**src/rtl/downwell_pkg.sv**
```systemverilog
// Shared widths, drawer state encoding and palette for the framebuffer object drawers.
package downwell_pkg;

    localparam int unsigned X_W   = 8;
    localparam int unsigned Y_W   = 7;
    localparam int unsigned C_W   = 3;
    localparam int unsigned CNT_W = 4;

    typedef enum logic [1:0] {
        IDLE  = 2'd0,
        ERASE = 2'd1,
        DRAW  = 2'd2
    } rect_state_t;

    localparam logic [C_W-1:0] COLOR_BLACK   = 3'b000;
    localparam logic [C_W-1:0] COLOR_BLUE    = 3'b001;
    localparam logic [C_W-1:0] COLOR_GREEN   = 3'b010;
    localparam logic [C_W-1:0] COLOR_CYAN    = 3'b011;
    localparam logic [C_W-1:0] COLOR_RED     = 3'b100;
    localparam logic [C_W-1:0] COLOR_MAGENTA = 3'b101;
    localparam logic [C_W-1:0] COLOR_YELLOW  = 3'b110;
    localparam logic [C_W-1:0] COLOR_WHITE   = 3'b111;

endpackage

```
**src/rtl/rect_scan_counter.sv**
```systemverilog
// Row-major W x H scan position counter shared by the erase and draw passes.
module rect_scan_counter
    import downwell_pkg::*;
#(
    parameter int unsigned W = 4,
    parameter int unsigned H = 4
) (
    input  logic             clk,
    input  logic             resetn,
    input  logic             clear,
    input  logic             advance,
    output logic [CNT_W-1:0] cx,
    output logic [CNT_W-1:0] cy,
    output logic             last
);

    localparam logic [CNT_W-1:0] CX_MAX = CNT_W'(W - 1);
    localparam logic [CNT_W-1:0] CY_MAX = CNT_W'(H - 1);

    logic [CNT_W-1:0] cx_q, cx_d;
    logic [CNT_W-1:0] cy_q, cy_d;

    always_ff @(posedge clk or negedge resetn) begin
        if (!resetn) begin
            cx_q <= '0;
            cy_q <= '0;
        end else begin
            cx_q <= cx_d;
            cy_q <= cy_d;
        end
    end

    always_comb begin
        cx_d = cx_q;
        cy_d = cy_q;
        if (clear) begin
            cx_d = '0;
            cy_d = '0;
        end else if (advance) begin
            if (cx_q == CX_MAX) begin
                cx_d = '0;
                cy_d = (cy_q == CY_MAX) ? '0 : cy_q + CNT_W'(1);
            end else begin
                cx_d = cx_q + CNT_W'(1);
            end
        end
    end

    assign cx   = cx_q;
    assign cy   = cy_q;
    assign last = (cx_q == CX_MAX) && (cy_q == CY_MAX);

endmodule

```
**src/rtl/rect_sprite_drawer.sv**
```systemverilog
// Per-object rectangle pixel emitter: scans a W x H block from a latched origin, one pixel per accept.
// Optional erase-previous-position pass is compiled in with RECT_ERASE_PREV_EN.
module rect_sprite_drawer
    import downwell_pkg::*;
#(
    parameter int unsigned     W           = 4,
    parameter int unsigned     H           = 4,
    parameter logic [C_W-1:0]  ERASE_COLOR = 3'b000
) (
    input  logic           clk,
    input  logic           resetn,
    input  logic           go,
    input  logic [X_W-1:0] x_in,
    input  logic [Y_W-1:0] y_in,
    input  logic [C_W-1:0] color_in,
    input  logic           hold,
    output logic [X_W-1:0] x_out,
    output logic [Y_W-1:0] y_out,
    output logic [C_W-1:0] color_out,
    output logic           plot,
    output logic           busy,
    output logic           done
);

    rect_state_t state_q, state_d;

    logic [X_W-1:0] base_x_q, base_x_d;
    logic [Y_W-1:0] base_y_q, base_y_d;
    logic [C_W-1:0] color_q, color_d;

    logic [X_W-1:0] x_out_q, x_out_d;
    logic [Y_W-1:0] y_out_q, y_out_d;
    logic [C_W-1:0] color_out_q, color_out_d;
    logic           plot_q, plot_d;
    logic           busy_q, busy_d;
    logic           done_q, done_d;

    logic             cnt_clear, cnt_advance, cnt_last, col_end, accept;
    logic [CNT_W-1:0] cx, cy;
    logic [X_W-1:0]   org_x;
    logic [Y_W-1:0]   org_y;

    rect_scan_counter #(.W(W), .H(H)) u_scan (
        .clk     (clk),
        .resetn  (resetn),
        .clear   (cnt_clear),
        .advance (cnt_advance),
        .cx      (cx),
        .cy      (cy),
        .last    (cnt_last)
    );

`ifdef RECT_ERASE_PREV_EN
    logic [X_W-1:0] prev_x_q, prev_x_d;
    logic [Y_W-1:0] prev_y_q, prev_y_d;
    logic           prev_valid_q, prev_valid_d;

    always_ff @(posedge clk or negedge resetn) begin
        if (!resetn) begin
            prev_x_q     <= '0;
            prev_y_q     <= '0;
            prev_valid_q <= 1'b0;
        end else begin
            prev_x_q     <= prev_x_d;
            prev_y_q     <= prev_y_d;
            prev_valid_q <= prev_valid_d;
        end
    end

    // Erase pass scans around the previous origin, draw pass around the new one.
    assign org_x = (state_q == ERASE) ? prev_x_q : base_x_q;
    assign org_y = (state_q == ERASE) ? prev_y_q : base_y_q;
`else
    assign org_x = base_x_q;
    assign org_y = base_y_q;
`endif

    assign col_end = (cx == CNT_W'(W - 1));
    assign accept  = plot_q && !hold;

    always_ff @(posedge clk or negedge resetn) begin
        if (!resetn) begin
            state_q     <= IDLE;
            base_x_q    <= '0;
            base_y_q    <= '0;
            color_q     <= '0;
            x_out_q     <= '0;
            y_out_q     <= '0;
            color_out_q <= '0;
            plot_q      <= 1'b0;
            busy_q      <= 1'b0;
            done_q      <= 1'b0;
        end else begin
            state_q     <= state_d;
            base_x_q    <= base_x_d;
            base_y_q    <= base_y_d;
            color_q     <= color_d;
            x_out_q     <= x_out_d;
            y_out_q     <= y_out_d;
            color_out_q <= color_out_d;
            plot_q      <= plot_d;
            busy_q      <= busy_d;
            done_q      <= done_d;
        end
    end

    always_comb begin
        state_d     = state_q;
        base_x_d    = base_x_q;
        base_y_d    = base_y_q;
        color_d     = color_q;
        x_out_d     = x_out_q;
        y_out_d     = y_out_q;
        color_out_d = color_out_q;
        done_d      = 1'b0;
        cnt_clear   = 1'b0;
        cnt_advance = 1'b0;
`ifdef RECT_ERASE_PREV_EN
        prev_x_d     = prev_x_q;
        prev_y_d     = prev_y_q;
        prev_valid_d = prev_valid_q;
`endif

        unique case (state_q)
            IDLE: begin
                if (go) begin
                    base_x_d    = x_in;
                    base_y_d    = y_in;
                    color_d     = color_in;
                    cnt_clear   = 1'b1;
                    state_d     = DRAW;
                    x_out_d     = x_in;
                    y_out_d     = y_in;
                    color_out_d = color_in;
`ifdef RECT_ERASE_PREV_EN
                    if (prev_valid_q) begin
                        state_d = ERASE;
                        x_out_d = prev_x_q;
                        y_out_d = prev_y_q;
                    end
`endif
                end
            end
            ERASE, DRAW: begin
                if (accept) begin
                    if (cnt_last) begin
                        cnt_clear = 1'b1;
                        if (state_q == ERASE) begin
                            state_d     = DRAW;
                            x_out_d     = base_x_q;
                            y_out_d     = base_y_q;
                            color_out_d = color_q;
                        end else begin
                            state_d = IDLE;
                            done_d  = 1'b1;
`ifdef RECT_ERASE_PREV_EN
                            prev_x_d     = base_x_q;
                            prev_y_d     = base_y_q;
                            prev_valid_d = 1'b1;
`endif
                        end
                    end else begin
                        cnt_advance = 1'b1;
                        // Next pixel position from the next counter value; both axes wrap.
                        if (col_end) begin
                            x_out_d = org_x;
                            y_out_d = org_y + Y_W'(cy) + Y_W'(1);
                        end else begin
                            x_out_d = org_x + X_W'(cx) + X_W'(1);
                        end
                    end
                end
            end
            default: state_d = IDLE;
        endcase

        if (state_d == ERASE) begin
            color_out_d = ERASE_COLOR;
        end
        busy_d = (state_d != IDLE);
        plot_d = busy_d;
    end

    assign x_out     = x_out_q;
    assign y_out     = y_out_q;
    assign color_out = color_out_q;
    assign plot      = plot_q;
    assign busy      = busy_q;
    assign done      = done_q;

endmodule
```
**config.mk**
```make
export PLATFORM = asap7
export DESIGN_NAME = rect_sprite_drawer
export DESIGN_NICKNAME = d
export VERILOG_FILES = /design/src/rtl/downwell_pkg.sv /design/src/rtl/rect_scan_counter.sv /design/src/rtl/rect_sprite_drawer.sv
export SDC_FILE = /design/constraint.sdc
export NUM_CORES = 1
export LEC_CHECK = 0
export BUFFER_PORTS_ARGS = -buffer_cell BUFx2_ASAP7_75t_R
export CAP_MARGIN = 5
export CORE_MARGIN = 0.5
export CORE_UTILIZATION = 59
export CORNER = BC
export CTS_BUF_LIST = BUFx8_ASAP7_75t_R BUFx16f_ASAP7_75t_R
export DETAILED_ROUTE_END_ITERATION = 12
export GPL_TIMING_DRIVEN = 0
export PLACE_DENSITY = 0.82
export REMOVE_ABC_BUFFERS = 1
export SYNTH_ARGS = -nofsm -noshare
export SYNTH_HDL_FRONTEND = slang
export SYNTH_SLANG_ARGS = --single-unit
export TNS_END_PERCENT = 50
```
**constraint.sdc**
```tcl
# times in ps, capacitances in fF
create_clock -name clk -period 290 [get_ports clk]
set_clock_uncertainty 20 [all_clocks]
set_input_delay 29 -clock clk [delete_from_list [all_inputs] [get_ports clk]]
set_output_delay 29 -clock clk [all_outputs]
set_load 3 [all_outputs]
```
==> results.py, run 1 <==
metrics = {
    "drt": {
        "via_per_inst": 6.38,
        "drt_iter0_drc": 71,
        "vias": 3048,
        "dr.pass1.iters": 4,
        "wire_per_inst_um": 1.53,
        "drc_errors": 0,
        "routed_wl_um": 731,
        "ant_nets": 0,
    },
    "cts": {
        "cts_tree": "built",
        "cts.path.max_buffers": 2,
        "cts_root_buffer": "BUFx8",
        "clock-sinks": 48,
        "htreeDepth": 2,
        "insertion_delay_ps": 37,
        "postCtsSetupRepairBufs": 0,
        "cts_made_buffers": 5,
        "path_clk_slew_ps": 14,
    },
    "final_layout": {
        "fillers": 402,
        "diodes": 0,
        "syn_to_final_growth_pct": 19.2,
        "ff_latch_area_um2": 18.2,
        "drive_gt1_frac": 0.404,
        "multi_input_area_um2": 22.0,
        "nNetsFinal": 440,
        "utilization": 0.730,
        "design_area_um2": 52.5,
    },
    "synthesis": {
        "synthTopCellsByArea": "DFFASRHQNx1 41%, AO21x1 6.2%, OA21x2 5.1%, NAND2x1 4.6%, INVx1 3.9%",
        "ys_seq_area_frac": 0.413,
        "synth-main-ff-cell": "DFFASRHQNx1",
        "synth_comb_area_leader": "compound AO/OA/AOI/OAI gates",
        "synth_most_common_cell": "DFFASRHQNx1",
        "ys_seq_elements": 48,
        "yosysTopAreaCell": "DFFASRHQNx1",
        "syn_area_um2": 44.0,
        "netlist_instances": 304,
        "synth_top_area_frac": 0.413,
        "syn_avg_cell_area_um2": 0.145,
        "synth_common_cells": "48 x DFFASRHQNx1, 39 x INVx1, 31 x AO21x1",
        "ys_types": 45,
        "synth-xor-area-share": 0.0623,
        "yosys_warnings": 1,
        "synth_compound_area_frac": 0.236,
        "async_reset_ff_frac": 1.00,
        "synth_simple_gate_area_share": 0.185,
        "synth_fa_ha_area_frac": 0.0169,
    },
    "timing": {
        "tns_ps": 0,
        "worst_pin_slew_ps": 221,
        "setup_violations": 0,
        "clock.fmax_ghz": 3.64,
        "hold_viol_final": 0,
        "min_period_ps": 275,
        "finalCritPeriodShare": 0.947,
        "slew_viol_final": 0,
        "rsz0062_at_grt": "no",
        "relSlewSlack": 0.309,
        "setup_slack_ps": 15.5,
    },
    "floorplan": {
        "start_util": 0.612,
        "rows": 31,
        "die-area_um2": 92.9,
        "die_h_um": 9.64,
        "design.core.area_um2": 71.9,
        "die_w_um": 9.64,
        "io_pins": 43,
    },
    "worst_setup_path": {
        "cp_data_arrival_time_ps": 278,
        "crit_path_start_kind": "flop",
        "critPathSlowestCell": "AND3x1",
        "end_kind": "flop",
        "cp_cell_sequence": "AND3x1, AND2x2, AO21x1",
        "critical-path-max-stage-delay_ps": 114,
        "worstSetupPathType": "flop to flop",
        "worst_ep_required_time_ps": 293,
        "crit_fanout": 33,
    },
    "placement": {
        "dp_hpwl_um": 496,
        "dp_slack_ps": 8.06,
        "gp_congestion": 0.536,
        "port_buffers": 42,
        "post_dp_cell_area_um2": 48.9,
    },
    "global_routing": {
        "grt_pass1_wl_mm": 1.21,
        "grt.total_usage": 0.103,
        "grt_max_degree": 49,
        "grtUsagem3": 0.218,
        "use_m4": 0.0204,
        "m2_usage": 0.242,
        "top_usage_layer": "M2",
        "grt_pass1_vias": 2793,
        "grt-ovfl-total": 0,
    },
    "power": {
        "p_per_area_mw_per_mm2": 30100,
        "ir_drop_mv": 7.35,
        "finalPower_mw": 1.58,
        "p_leak_nw": 26.3,
    },
    "run": {
        "maxCapViolCount": 0,
    },
    "run_status": {
        "outcome": "complete, no violations",
    },
    "hold_path": {
        "min_path_type": "input port to flop",
    },
}
[worst max-delay path, delay by kind of cell, from the launching register on]
family / cells / cell delay, ps
flip-flops: 1 / 72
AND/OR/NAND/NOR: 2 / 147
AO/OA/AOI/OAI: 1 / 13
[registers in the layout (all words and copies together) (netlist names)]
signal and flops:
state_q 2, base_x_q 8, color_q 3, u_scan.cx 4, base_y_q 7, y_out 7, u_scan.cy 4, done 1
color_out 3, busy 1, x_out 8
[per-layer routing]
layer  routed length [um]  part of all wire  vias up
M1                      -                 -     1177
M2                    274              0.37     1672
M3                    373              0.51      165
M4                     63             0.086       34
M5                     20             0.027        0
M6                      0                 0        0
M7                      0                 0        -
[repair_timing]
item                                    CTS  global route
gates resized for setup                   0             1
hold endpoints to repair                 27             0
endpoints found under the setup margin    0             1
hold buffers                             33             0
[placed cells by master, fill, tap and decap left out, types with 7 or more instances in the layout]
| master | instances |
|---|---|
| BUFx2 | 75 |
| DFFASRHQNx1 | 48 |
| TIEHIx1 | 48 |
| INVx1 | 39 |
| AO21x1 | 31 |
| NAND2x1 | 23 |
| OA21x2 | 22 |
| AND2x2 | 18 |
| NOR2x1 | 14 |
| OR2x2 | 10 |
| XOR2x2 | 9 |
| AO22x1 | 7 |
| XNOR2x2 | 7 |
[path summary, 6_finish.rpt]
kind | endpoint | startpoint | cells past startpoint | slack (ps)
setup reg to reg | base_y_q[4] | state_q[0] | 3 | 15
hold reg to reg | y_out[5] | y_out[5] | 1 | 19
hold / removal | y_out[5] | y_in[5] | 4 | 0.6
setup / recovery | base_y_q[4] | state_q[0] | 3 | 15
max in group asynchronous | x_out[6] | resetn | 1 | 219
min in group asynchronous | y_out[0] | resetn | 1 | 2
[report_power, final]
group | internal (mW) | switching, mW
sequential | 0.407 | 0.133
clock | 0.0959 | 0.0813
combinational | 0.488 | 0.376
[logic make-up (layout without fill, tap and decap cells)]
group	count (synthesis)	after routing
compound gates	91	91
simple gates	86	86
buf+inv	57	122
flops	48	48
xor+xnor	17	17
fa+ha+maj	4	4
other cells	1	48
[layout make-up]
cell class	count	area share
Clock inverter	2	0.00222
Clock buffer	6	0.0200
Multi-Input combinational cell	198	0.420
Timing Repair Buffer	75	0.104
Inverter	39	0.0325
Tap cell	62	0.0345
Sequential cell	48	0.347
Tie cell	48	0.0400
[stage by stage]
step                      cells  hold slack [ps]
after global routing        478            0.250
after global placement      437             18.3
after floorplan             333            -7.90
after CTS                   478            0.358
final                       478            0.648
after detailed placement    437             18.6
Note: power is estimated with default switching activity, not from simulation.
==> inputs of run 2 (changes only) <==
==> constraint.sdc (replaced) <==
# times in ps, capacitances in fF
create_clock -name clk -period 280 [get_ports clk]
set_clock_uncertainty 20 [all_clocks]
set_input_delay 28 -clock clk [delete_from_list [all_inputs] [get_ports clk]]
set_output_delay 28 -clock clk [all_outputs]
set_load 3 [all_outputs]
==> run 2 against run 1 <==
Compared with the run above: setup slack worse by 3.8 ps; register-to-register slack worse by 4 ps; die area stayed put; hold slack hardly changed.
==> results.py, run 2 (synthesized netlist as in run 1, its figures left out) <==
metrics = {
    "run_status": {
        "outcome": "complete, no violations",
    },
    "timing": {
        "min_period_ps": 268,
        "fin_hold_ws_ps": 0.638,
        "relSlewSlack": 0.517,
        "setup_violations": 0,
        "hold_viol_final": 0,
        "clock.fmax_ghz": 3.73,
        "slew_viol_final": 0,
        "setup_slack_ps": 11.7,
        "rsz0062_at_grt": "no",
        "finalCritPeriodShare": 0.958,
        "worst_pin_slew_ps": 155,
    },
    "hold_path": {
        "hp-start": "x_in[4]",
        "hold_depth": 4,
        "min_path_type": "input port to flop",
        "min_to": "x_out[4]",
    },
    "placement": {
        "port_buffers": 42,
        "post_dp_cell_area_um2": 48.9,
        "dp_slack_ps": -1.94,
        "dp_hpwl_um": 496,
        "gp_congestion": 0.536,
    },
    "worst_setup_path": {
        "crit_fanout": 6,
        "regToRegSetupSlack_ps": 12,
        "r2r_cells": 7,
        "crit_path_start_kind": "flop",
        "rr_startpoint": "u_scan.cy[0]",
        "worst_ep_required_time_ps": 284,
        "reg2reg_to": "y_out[6]",
        "end_kind": "flop",
        "worstSetupPathType": "flop to flop",
        "cp_data_arrival_time_ps": 272,
    },
    "drt": {
        "routed_wl_um": 731,
        "drt_iter0_drc": 59,
        "dr.pass1.iters": 4,
        "ant_nets": 0,
        "vias": 3048,
        "via_per_inst": 6.36,
        "drc_errors": 0,
        "wire_per_inst_um": 1.53,
    },
    "floorplan": {
        "design.core.area_um2": 71.9,
        "die_h_um": 9.64,
        "rows": 31,
        "die-area_um2": 92.9,
        "start_util": 0.612,
        "io_pins": 43,
        "die_w_um": 9.64,
    },
    "final_layout": {
        "nNetsFinal": 441,
        "fillers": 398,
        "mostFrequentLayoutCells": "76 x BUFx2, 48 x DFFASRHQNx1, 48 x TIEHIx1, 39 x INVx1, 31 x AO21x1",
        "syn_to_final_growth_pct": 19.4,
        "mostFrequentLayoutCell": "BUFx2",
        "design_area_um2": 52.6,
        "diodes": 0,
        "drive_gt1_frac": 0.408,
    },
    "power": {
        "p_leak_nw": 26.4,
        "p_per_area_mw_per_mm2": 31100,
        "ir_drop_mv": 7.61,
    },
    "cts": {
        "cts_made_buffers": 5,
        "path_clk_slew_ps": 13,
        "cts.path.max_buffers": 2,
        "cts_tree": "built",
        "htreeDepth": 2,
        "insertion_delay_ps": 37,
        "clock-sinks": 48,
        "cts_root_buffer": "BUFx8",
    },
    "global_routing": {
        "grt_pass1_vias": 2796,
        "grt_pass1_wl_mm": 1.22,
        "grt.total_usage": 0.103,
        "grt-ovfl-total": 0,
        "grt_max_degree": 49,
    },
    "run": {
        "maxCapViolCount": 0,
    },
}
run 2: power breakdown:
| group | total, mW | internal (mW) | switching, mW |
|---|---|---|---|
| logic | 0.894 | 0.505 | 0.390 |
| clock network | 0.184 | 0.0994 | 0.0845 |
| registers | 0.558 | 0.421 | 0.137 |
| total | 1.64 | 1.03 | 0.611 |
run 2: worst max-delay path, stage by stage, from the launching register on:
cell         delay [ps]
DFFASRHQNx1          59
NAND2x1              21
FAx1                 26
AO22x1               29
OA22x2               23
OR4x2                36
XOR2x2               26
OA21x2               15
run 2: cell type report:
cell class | count | area [um2] | share of cell area
multi-input combinational | 198 | 22.0 | 0.419
sequential | 48 | 18.2 | 0.346
timing repair buffer | 76 | 5.54 | 0.105
tie | 48 | 2.10 | 0.0399
tap | 62 | 1.81 | 0.0344
inverter | 39 | 1.71 | 0.0325
clock buffer | 6 | 1.05 | 0.0200
clock inverter | 2 | 0.117 | 0.00222
run 2: worst max path at each step:
| stage | from | endpoint | depth (start not counted) |
|---|---|---|---|
| floorplan | state_q[0] | y_out[6] | 5 |
| global placement | state_q[0] | y_out[6] | 5 |
| detailed placement | state_q[0] | y_out[6] | 5 |
| CTS | state_q[0] | base_y_q[2] | 3 |
| global route | u_scan.cy[0] | y_out[6] | 7 |
| finish | u_scan.cy[0] | y_out[6] | 7 |
run 2: through the flow:
stage | setup TNS [ps] | total power [mW] | utilization | cells
after global routing | 0 | 1.69 | 0.731 | 479
after detailed placement | -1.94 | 1.45 | 0.680 | 437
final | 0 | 1.64 | 0.731 | 479
after CTS | 0 | 1.64 | 0.731 | 479
after global placement | 0 | 1.43 | 0.680 | 437
after floorplan | 0 | 1.31 | - | 333
run 2: timing repair:
item / CTS / global route
setup buffers: 0 / 0
hold buffers: 34 / 0
endpoints found under the hold margin: 30 / 0
resized for setup: 1 / 1
setup endpoints to repair: 1 / 4
run 2: metal layers:
layer  GRT usage  wire length [um]  up-vias
M1             -                 -     1179
M2         0.242               267     1664
M3         0.219               375      172
M4        0.0204                69       31
M5        0.0236                19        2
M6             0                 0        0
M7             0                 0        -
==> inputs of run 3 (changes only) <==
--- a/config.mk
+++ b/config.mk
@@ -8,12 +8,12 @@
 export BUFFER_PORTS_ARGS = -buffer_cell BUFx2_ASAP7_75t_R
 export CAP_MARGIN = 5
 export CORE_MARGIN = 0.5
-export CORE_UTILIZATION = 59
+export CORE_UTILIZATION = 35
 export CORNER = BC
 export CTS_BUF_LIST = BUFx8_ASAP7_75t_R BUFx16f_ASAP7_75t_R
 export DETAILED_ROUTE_END_ITERATION = 12
 export GPL_TIMING_DRIVEN = 0
-export PLACE_DENSITY = 0.82
+export PLACE_DENSITY_LB_ADDON = 0.12
 export REMOVE_ABC_BUFFERS = 1
 export SYNTH_ARGS = -nofsm -noshare
 export SYNTH_HDL_FRONTEND = slang
==> run 3 against run 2 <==
Compared with the run above: first-iteration DRC count rose by 14%; die area rose by 61%; setup slack improved by 1.1 ps; hold slack improved by 0.89 ps; largest power group unchanged; fmax rose by 0.42%; largest cell class unchanged; global-route usage fell by 3.3 points; register-to-register slack barely moved; critical path depth did not move; cell area rose by 0.72%.
==> results.py, run 3 (synthesized netlist as in run 1, its figures left out) <==
metrics = {
    "cts": {
        "cts.path.max_buffers": 2,
        "path_clk_slew_ps": 14,
        "cts_tree": "built",
        "htreeDepth": 2,
        "clock-sinks": 48,
        "insertion_delay_ps": 38,
        "cts_root_buffer": "BUFx8",
        "cts_made_buffers": 5,
    },
    "final_layout": {
        "ff_latch_area_um2": 18.2,
        "diodes": 0,
        "design_area_um2": 52.9,
        "utilization": 0.430,
        "nNetsFinal": 441,
        "final_cells": 498,
        "mostFrequentLayoutCells": "76 x BUFx2, 48 x DFFASRHQNx1, 48 x TIEHIx1, 40 x INVx1, 31 x AO21x1",
        "mostFrequentLayoutCell": "BUFx2",
        "drive_gt1_frac": 0.406,
        "syn_to_final_growth_pct": 20.3,
        "multi_input_area_um2": 22.0,
        "fillers": 679,
    },
    "global_routing": {
        "grt_pass1_vias": 2875,
        "grt-ovfl-total": 0,
        "grt_max_degree": 49,
        "grt_pass1_wl_mm": 1.35,
        "grt.total_usage": 0.0705,
    },
    "timing": {
        "relSlewSlack": 0.487,
        "hold_viol_final": 0,
        "tns_ps": 0,
        "clock.fmax_ghz": 3.74,
        "setup_slack_ps": 12.8,
        "setup_violations": 0,
        "worst_pin_slew_ps": 164,
        "fin_hold_ws_ps": 1.53,
        "min_period_ps": 267,
        "rsz0062_at_grt": "no",
        "finalCritPeriodShare": 0.954,
        "slew_viol_final": 0,
    },
    "power": {
        "p_switching_mw": 0.611,
        "power_frac_comb": 0.552,
        "finalPower_mw": 1.62,
        "p_seq_frac": 0.344,
        "p_clk_frac": 0.104,
        "ir_drop_mv": 10.1,
        "switching_share": 0.377,
        "p_per_area_mw_per_mm2": 30600,
        "p_leak_nw": 26.2,
        "internal_power_mw": 1.01,
    },
    "drt": {
        "vias": 3005,
        "wl_m4_um": 35,
        "m3_length_um": 398,
        "wl_m2_um": 353,
        "dr.pass1.iters": 3,
        "via_per_inst": 6.03,
        "wire_per_inst_um": 1.62,
        "routed_wl_um": 808,
        "drt_iter0_drc": 67,
        "ant_nets": 0,
        "drc_errors": 0,
    },
    "run_status": {
        "outcome": "complete, no violations",
    },
    "worst_setup_path": {
        "end_kind": "flop",
        "worstSetupPathType": "flop to flop",
        "worst_ep_required_time_ps": 285,
        "crit_path_start_kind": "flop",
        "regToRegSetupSlack_ps": 13,
        "cp_data_arrival_time_ps": 272,
        "crit_fanout": 6,
        "r2r_cells": 7,
    },
    "floorplan": {
        "io_pins": 43,
        "die-area_um2": 149,
        "start_util": 0.357,
        "rows": 41,
        "die_h_um": 12.2,
        "die_w_um": 12.2,
        "design.core.area_um2": 123,
    },
    "placement": {
        "placed_cells": 457,
        "dp_hpwl_um": 547,
        "gp_congestion": 0.516,
        "port_buffers": 42,
        "post_dp_cell_area_um2": 49.5,
        "dp_slack_ps": -6.82,
    },
    "hold_path": {
        "min_path_type": "input port to async pin",
    },
    "run": {
        "maxCapViolCount": 0,
    },
}
-- run 3: cell count changes in the layout (fill, tap and decap cells not counted), sizes merged --
cell  delta
BUF      -1
-- run 3: repair_timing --
action,4_1_cts,5_1_grt
setup buffers,0,0
endpoints found under the setup margin,2,1
resized for setup,2,1
pin swaps,0,0
hold endpoints to repair,31,0
hold buffers,34,0
-- run 3: power groups by stage --
stage | clock network [mW] | logic, mW | registers, mW
final | 0.169 | 0.895 | 0.557
after global placement | 0 | 0.885 | 0.563
after floorplan | 0 | 0.766 | 0.548
after CTS | 0.173 | 0.901 | 0.560
after detailed placement | 0 | 0.888 | 0.566
after global routing | 0.180 | 0.937 | 0.569
-- run 3: path summary, 6_finish.rpt --
path,startpoint,to
max,u_scan.cy[0],y_out[6]
min,resetn,base_x_q[5]
max reg2reg,u_scan.cy[0],y_out[6]
min reg2reg,y_out[5],y_out[5]
max in group asynchronous,resetn,base_y_q[2]
min in group clk,y_in[6],y_out[6]
-- run 3: layout make-up --
type                            count  area share
Tie cell                           48      0.0397
Multi-Input combinational cell    198       0.416
Clock inverter                      2     0.00193
Tap cell                           82      0.0452
Clock buffer                        5      0.0165
Sequential cell                    48       0.344
Timing Repair Buffer               76       0.105
Inverter                           39      0.0322
-- run 3: critical path, cell delays in order (launching register included) --
cell and delay (ps):
DFFASRHQNx1 59, NAND2x1 21, FAx1 26, AO22x1 29, OA22x2 22, OR4x2 35
XOR2x2 26, OA21x2 15
-- run 3: per-layer routing --
layer  GRT usage  part of all wire
M7             0                 0
M6             0                 0
M5        0.0188             0.026
M4        0.0179             0.043
M3         0.137              0.49
M2         0.173              0.44
